===== config.mk =====
export PLATFORM = asap7
export DESIGN_NAME = vga_timing_gen
export DESIGN_NICKNAME = d
export VERILOG_FILES = /design/src/rtl/vga_timing_gen.sv
export SDC_FILE = /design/constraint.sdc
export NUM_CORES = 1
export LEC_CHECK = 0
export ABC_AREA = 1
export BUFFER_PORTS_ARGS = -buffer_cell BUFx2_ASAP7_75t_R
export CAP_MARGIN = 15
export CORE_MARGIN = 1.5
export CORE_UTILIZATION = 30
export CORNER = TC
export CTS_CLUSTER_DIAMETER = 40
export DETAILED_ROUTE_END_ITERATION = 8
export PLACE_DENSITY = 0.61
export SLEW_MARGIN = 20
export SYNTH_ARGS = -nofsm -noshare
export SYNTH_HDL_FRONTEND = slang
export SYNTH_SLANG_ARGS = --single-unit

===== constraint.sdc =====
# times in ps, capacitances in fF
create_clock -name clk -period 385 [get_ports clk]
set_input_delay 19.25 -clock clk [delete_from_list [all_inputs] [get_ports clk]]
set_output_delay 19.25 -clock clk [all_outputs]
set_load 2 [all_outputs]

===== src/rtl/vga_timing_gen.sv =====
// VGA raster timing generator: scan counters, sync/active/marker decode and a
// frame number, with an optional enable-qualified output delay line.
module vga_timing_gen #(
  parameter int H_DISPLAY  = 640,
  parameter int H_FRONT    = 16,
  parameter int H_SYNC     = 96,
  parameter int H_BACK     = 48,
  parameter int V_DISPLAY  = 480,
  parameter int V_FRONT    = 10,
  parameter int V_SYNC     = 2,
  parameter int V_BACK     = 33,
  parameter bit H_SYNC_POL = 1'b0,
  parameter bit V_SYNC_POL = 1'b0,
  parameter int H_SIZE     = 10,
  parameter int V_SIZE     = 10,
  parameter int FRAME_W    = 8,
  parameter int PIPE_DLY   = 0
) (
  input  logic               clk,
  input  logic               rst,
  input  logic               fc_clear,
  input  logic               fc_enable,
  output logic [H_SIZE-1:0]  tg_hcount,
  output logic [V_SIZE-1:0]  tg_vcount,
  output logic               tg_hsync,
  output logic               tg_vsync,
  output logic               tg_display,
  output logic               tg_line_start,
  output logic               tg_frame_start,
  output logic               tg_frame_end,
  output logic               tg_vblank_start,
  output logic [FRAME_W-1:0] tg_frame_num
);

  localparam int H_COUNT = H_DISPLAY + H_FRONT + H_SYNC + H_BACK;
  localparam int V_COUNT = V_DISPLAY + V_FRONT + V_SYNC + V_BACK;
  localparam int BW      = H_SIZE + V_SIZE + FRAME_W + 7;

  localparam logic [H_SIZE-1:0] H_LAST   = H_SIZE'(H_COUNT - 1);
  localparam logic [H_SIZE-1:0] H_ACT    = H_SIZE'(H_DISPLAY);
  localparam logic [H_SIZE-1:0] HS_FIRST = H_SIZE'(H_DISPLAY + H_FRONT);
  localparam logic [H_SIZE-1:0] HS_LAST  = H_SIZE'(H_DISPLAY + H_FRONT + H_SYNC - 1);
  localparam logic [V_SIZE-1:0] V_LAST   = V_SIZE'(V_COUNT - 1);
  localparam logic [V_SIZE-1:0] V_ACT    = V_SIZE'(V_DISPLAY);
  localparam logic [V_SIZE-1:0] VS_FIRST = V_SIZE'(V_DISPLAY + V_FRONT);
  localparam logic [V_SIZE-1:0] VS_LAST  = V_SIZE'(V_DISPLAY + V_FRONT + V_SYNC - 1);

  // Idle bundle: counters zero, syncs at their inactive level, flags clear
  localparam logic [BW-1:0] BUNDLE_RST = {{H_SIZE{1'b0}}, {V_SIZE{1'b0}}, {FRAME_W{1'b0}},
                                          ~H_SYNC_POL, ~V_SYNC_POL, 5'b00000};

  if ((1 << H_SIZE) < H_COUNT) begin : g_err_hsize
    $error("H_SIZE too small for H_COUNT");
  end
  if ((1 << V_SIZE) < V_COUNT) begin : g_err_vsize
    $error("V_SIZE too small for V_COUNT");
  end
  if (H_DISPLAY <= 0 || H_FRONT <= 0 || H_SYNC <= 0 || H_BACK <= 0 ||
      V_DISPLAY <= 0 || V_FRONT <= 0 || V_SYNC <= 0 || V_BACK <= 0) begin : g_err_zero
    $error("timing parameters must be non-zero");
  end
  if (PIPE_DLY < 0 || PIPE_DLY > 4) begin : g_err_pipe
    $error("PIPE_DLY must be in 0..4");
  end

  logic [H_SIZE-1:0]  r_h;
  logic [V_SIZE-1:0]  r_v;
  logic [FRAME_W-1:0] r_f;

  // Stage-0 scan counters and frame number
  always_ff @(posedge clk or posedge rst) begin
    if (rst) begin
      r_h <= H_SIZE'(0);
      r_v <= V_SIZE'(0);
      r_f <= FRAME_W'(0);
    end else if (fc_clear) begin
      r_h <= H_SIZE'(0);
      r_v <= V_SIZE'(0);
      r_f <= FRAME_W'(0);
    end else if (fc_enable) begin
      if (r_h == H_LAST) begin
        r_h <= H_SIZE'(0);
        if (r_v == V_LAST) begin
          r_v <= V_SIZE'(0);
          r_f <= r_f + FRAME_W'(1);
        end else begin
          r_v <= r_v + V_SIZE'(1);
        end
      end else begin
        r_h <= r_h + H_SIZE'(1);
      end
    end
  end

  logic          w_hsync;
  logic          w_vsync;
  logic          w_display;
  logic          w_line_start;
  logic          w_frame_start;
  logic          w_frame_end;
  logic          w_vblank_start;
  logic [BW-1:0] w_stage0;
  logic [BW-1:0] w_out;

  assign w_hsync        = (r_h >= HS_FIRST && r_h <= HS_LAST) ? H_SYNC_POL : ~H_SYNC_POL;
  assign w_vsync        = (r_v >= VS_FIRST && r_v <= VS_LAST) ? V_SYNC_POL : ~V_SYNC_POL;
  assign w_display      = (r_h < H_ACT) && (r_v < V_ACT);
  assign w_line_start   = (r_h == H_SIZE'(0));
  assign w_frame_start  = (r_h == H_SIZE'(0)) && (r_v == V_SIZE'(0));
  assign w_frame_end    = (r_h == H_LAST) && (r_v == V_LAST);
  assign w_vblank_start = (r_h == H_SIZE'(0)) && (r_v == V_ACT);

  assign w_stage0 = {r_h, r_v, r_f, w_hsync, w_vsync, w_display, w_line_start,
                     w_frame_start, w_frame_end, w_vblank_start};

  if (PIPE_DLY == 0) begin : g_nopipe
    assign w_out = w_stage0;
  end else begin : g_pipe
    logic [BW-1:0] r_pipe [PIPE_DLY];

    // Delay line shifts only on enabled cycles so every field stays aligned
    always_ff @(posedge clk or posedge rst) begin
      if (rst) begin
        for (int i = 0; i < PIPE_DLY; i++) r_pipe[i] <= BUNDLE_RST;
      end else if (fc_clear) begin
        for (int i = 0; i < PIPE_DLY; i++) r_pipe[i] <= BUNDLE_RST;
      end else if (fc_enable) begin
        r_pipe[0] <= w_stage0;
        for (int i = 1; i < PIPE_DLY; i++) r_pipe[i] <= r_pipe[i-1];
      end
    end

    assign w_out = r_pipe[PIPE_DLY-1];
  end

  assign {tg_hcount, tg_vcount, tg_frame_num, tg_hsync, tg_vsync, tg_display,
          tg_line_start, tg_frame_start, tg_frame_end, tg_vblank_start} = w_out;

endmodule


# [Word-level counts from Yosys, hierarchy flattened]
# Index checks and enable logic that the tools add are counted.
[classes] n_eq_ne=3 magnitude_cmp=6 reduce_logical=13 n_mux=13 add_sub_neg=3
[ops] cell="$mux 10" n=7
[ops] cell="$mux 8" n=4
[ops] cell="$add 10x1->10 const B" n=2
[ops] cell="$eq 10x10->1 const B" n=2
[ops] cell="$logic_not 10->1" n=2
[ops] cell="$eq 10x9->1 const B" n=1
[ops] cell="$ge 10x10->1 const B" n=1
[ops] cell="$ge 10x9->1 const B" n=1
[ops] cell="$le 10x10->1 const B" n=1
[ops] cell="$le 10x9->1 const B" n=1
[ops] cell="$lt 10x10->1 const B" n=1
[ops] cell="$lt 10x9->1 const B" n=1
[ops] cell="$add 8x1->8 const B" n=1
[ops] cell="$logic_and 1x1->1" n=6
[ops] cell="$reduce_bool 2->1" n=3
[ops] cell="$reduce_and 3->1" n=1
[ops] cell="$mux 1" n=2
[ops] cell="$reduce_and 2->1" n=1
[totals] word_cells=41 out_inout_bits=35 in_bits=4 register_bits=28

# [Depth between registers and ports, before layout]
[depth] depth_word=5 depth_mapped=8 depth_no_buf=8

# [Worst setup path after synthesis]
# OpenSTA, ideal clock, no wires.
[synth_timing] path_kind="register -> register" startpoint="register r_h[0], in the netlist tg_hcount[0]" endpoint="register r_f[1], in the netlist tg_frame_num[1]" t_arrival_ps=241.8 synth_period_minus_slack_ps=266.8 n_path_buf=1 slack_ps=118.2 path_stages_with_launch=8 setup_ps=25.0 required_time_ps=360.0 path_cell_list="DFFASRHQNx1 > NOR2x2 > NAND3x2 > NOR3x2 > AOI21x1 > BUFx6f > NAND2x2 > OAI21x1"
[synth_via] elab_chain_cells=3
[synth_lines] item="from (decl)" line="66" rtl="logic [H_SIZE-1:0] r_h;"
[synth_lines] item="from (signal assigned)" line="90" rtl="r_h <= r_h + H_SIZE'(1);"
[synth_lines] item="$eq 10x10->1" line="81" rtl="if (r_h == H_LAST) begin"
[synth_lines] item="$reduce_bool 2->1 (no source line)"
[synth_lines] item="$reduce_and 3->1 (no source line)"
[synth_lines] item="to (signal assigned)" line="85" rtl="r_f <= r_f + FRAME_W'(1);"
[synth_lines] item="to (decl)" line="68" rtl="logic [FRAME_W-1:0] r_f;"
# Every way passes these cells.
# A chain may end at the register's enable or synchronous reset.

# [Worst setup path after layout]
[layout_timing] startpoint="register r_h[0], in the netlist tg_hcount[0]" endpoint="output port tg_frame_end"
[layout_via] elab_chain_cells=2
[layout_lines] item="$eq 10x10->1" line="110" rtl="assign w_frame_end = (r_h == H_LAST) && (r_v == V_LAST);"
[layout_lines] item="$logic_and 1x1->1" line="110"
[layout_lines] item="to (decl)" line="30" rtl="output logic tg_frame_end,"
# Every way passes these cells.

==> impl_metrics.toml <==
[logic_synthesis]
synth_commonest_cells = "38 x INVx1, 29 x NOR2x1, 28 x DFFASRHQNx1, 25 x NAND2x1"
synth_most_common_cell = "INVx1"
synth_cell_types = 30
synth_area_leader_cell = "DFFASRHQNx1"
ys_seq_area_share_pct = 34.2
ys_warn_count = 1
synthCells = 243
synth.top_cell.area_share_pct = 34.2
dominantRegCellSynth = "DFFASRHQNx1"
syn_avg_cell_area_um2 = 0.128
yosys_register_bits = 28
syn_area_um2 = 31.0
async_flop_share_pct = 100
synthTopCellsByArea = "DFFASRHQNx1 34%, NOR2x1 8.2%, OAI21x1 7.5%"

[placed_design]
dpl.hpwl_um = 517
place_area_um2 = 36.4
port_buffers = 38
place.gp.congestion = 0.544

[clock_tree]
worstSkewPairLatency_ps = 54
clk_pin_slew_ps = 50
cts_made_buffers = 3
ctsResizeCount = 0
clock_sinks = 28
postCtsSetupBuffers = 0
cts_root_buf = "BUFx2"
cts_tree = "done"
max-clock-path-buffers = 2
htreeDepth = 1

[power]
p_leak_nw = 28.2
power_density_nw_per_um2 = 3240
ir_drop_mv = 1.09

[finish]
multiInputGateArea_um2 = 17.4
diodes = 0
final-seq-area_um2 = 10.6
design_area_um2 = 36.9
drive_gt1_share_pct = 27.5
area.growth.synth_to_final_pct = 19.0
fill_cells = 530
fin_nets = 314

[grt]
grt_pass1_vias = 2099
grt-ovfl-total = 0
groute.usage.overall_pct = 4.46
grt_pass1_wl_mm = 1.03
grt_max_degree = 29

[sta]
slew_headroom_pct = 60.3
worstMarginPinSlew_ps = 127
finalCritPeriodShare_pct = 85.3
finalHoldViolCount = 0
fmax_ghz = 3.05
fin_crit_ps = 328
setup_viol = 0
slew_viol_final = 0
rsz0062_at_grt = "no"
fin_skew_ps = 6.30
finalSetupTns_ps = 0

[setup_path]
endpoint_kind = "primary output"
crit_path_start_kind = "register"
cp_max_fo = 6
required_ps = 366
arrival_ps = 309
timing_worst_setup_path_type = "reg -> out"

[floorplanning]
io_pins = 39
start_util_pct = 30.6
core_um2 = 101
die_width_um = 13.2
dieHeight_um = 13.2
rows = 37
die-area_um2 = 173

[routing]
wire_per_inst_um = 1.67
ant_nets = 0
m4WireLength_um = 47
drt-total-wl_um = 639
vias = 2227
m2_length_um = 266
drt_pass1_iterations = 4
wl_m3_um = 306
highest_layer = "M5"
drtIter0Drc = 25
via_per_inst = 5.81
drc = 0

[job]
drv_cap = 0

[run_status]
status = "finished, final reports clean"

[hold_path]
hp-class = "in -> async"
==> state kept, by name, indices dropped and copies added (netlist names) <==
name / count
tg_frame_num: 8
tg_hcount: 10
tg_vcount: 10
==> metal layers <==
metal	vias up	GRT usage, %
M5	0	1.25
M7	-	0
M1	870	-
M3	104	9.01
M2	1231	10.2
M6	0	0
M4	22	1.15
==> final cells by class <==
cell class	instances	share of cell area, %
multi-input combinational	162	47.1
timing repair buffer	44	8.81
tie	28	3.32
tap	74	5.85
clock inverter	1	0.197
inverter	43	5.37
sequential	28	28.8
clock buffer	3	0.592
==> path summary, 6_finish.rpt <==
kind	from	end	slack, ps	depth (start not counted)
setup reg to reg	tg_hcount[0]	tg_frame_num[4]	73	7
max in group asynchronous	rst	tg_frame_num[7]	351	3
hold reg to reg	tg_vcount[8]	tg_vcount[8]	64	1
hold / removal	rst	tg_vcount[5]	4	3
setup / recovery	tg_hcount[0]	tg_frame_end	57	6
min in group clk	fc_clear	tg_vcount[6]	16	3
==> critical path, stage by stage (launching register included) <==
cell         delay, ps
DFFASRHQNx1         88
NOR2x2              34
NAND2x1             40
NOR2x2              26
NAND2x1             24
NOR2x1              17
BUFx2               24
==> through the flow <==
step | std cells | power (mW) | setup WS [ps] | hold slack, ps | util [%]
after CTS | 382 | 0.121 | 53.9 | 13.2 | 36.3
final | 383 | 0.120 | 56.6 | 3.98 | 36.4
after detailed placement | 376 | 0.0851 | 78.8 | 66.1 | 35.9
after global routing | 383 | 0.125 | 39.2 | 5.95 | 36.4
after global placement | 376 | 0.0849 | 82.1 | 65.3 | 35.9
after floorplan | 270 | 0.0787 | 118 | 42.0 | -
==> placed cells by master, fill, tap and decap left out, types with 2 or more instances in the layout <==
cell / netlist / routed
AND3x1: 20 / 20
NOR2x2: 3 / 3
NAND2x2: 5 / 5
NAND3x1: 7 / 7
AOI21x1: 7 / 7
OR3x1: 9 / 9
TIEHIx1: 1 / 28
AND2x2: 9 / 9
NOR2x1: 29 / 29
DFFASRHQNx1: 28 / 28
INVx1: 38 / 37
INVx3: 1 / 2
OAI21x1: 20 / 20
AO21x1: 6 / 6
OA211x2: 2 / 2
NAND3x2: 2 / 2
OA21x2: 4 / 4
BUFx3: 2 / 3
NOR3x1: 3 / 3
INVx2: 4 / 5
AND4x1: 3 / 3
NAND2x1: 25 / 25
BUFx2: 2 / 44
XOR2x2: 4 / 4
==> power by group <==
group / total, mW / switching, mW / internal (mW)
Sequential: 0.0532 / 0.00272 / 0.0505
Combinational: 0.0301 / 0.0196 / 0.0105
Clock: 0.0362 / 0.0269 / 0.00929
Total: 0.120 / 0.0492 / 0.0703
==> cell families (layout without fill, tap and decap cells) <==
kind of cell / Yosys count / count (layout) / share of synthesized area [%]
and+or+nand+nor: 117 / 117 / 39.2
buffers and inverters: 52 / 91 / 9.54
AOI/OAI and AO/OA: 41 / 41 / 14.9
DFF: 28 / 28 / 34.2
xor gates and xnor gates: 4 / 4 / 2.07
other: 1 / 28 / 0.141
==> repair_timing <==
item,4_1_cts,5_1_grt
hold buffers,2,1
hold endpoints to repair,2,28
setup endpoints to repair,0,0
Power figures use the tool's default switching activity.
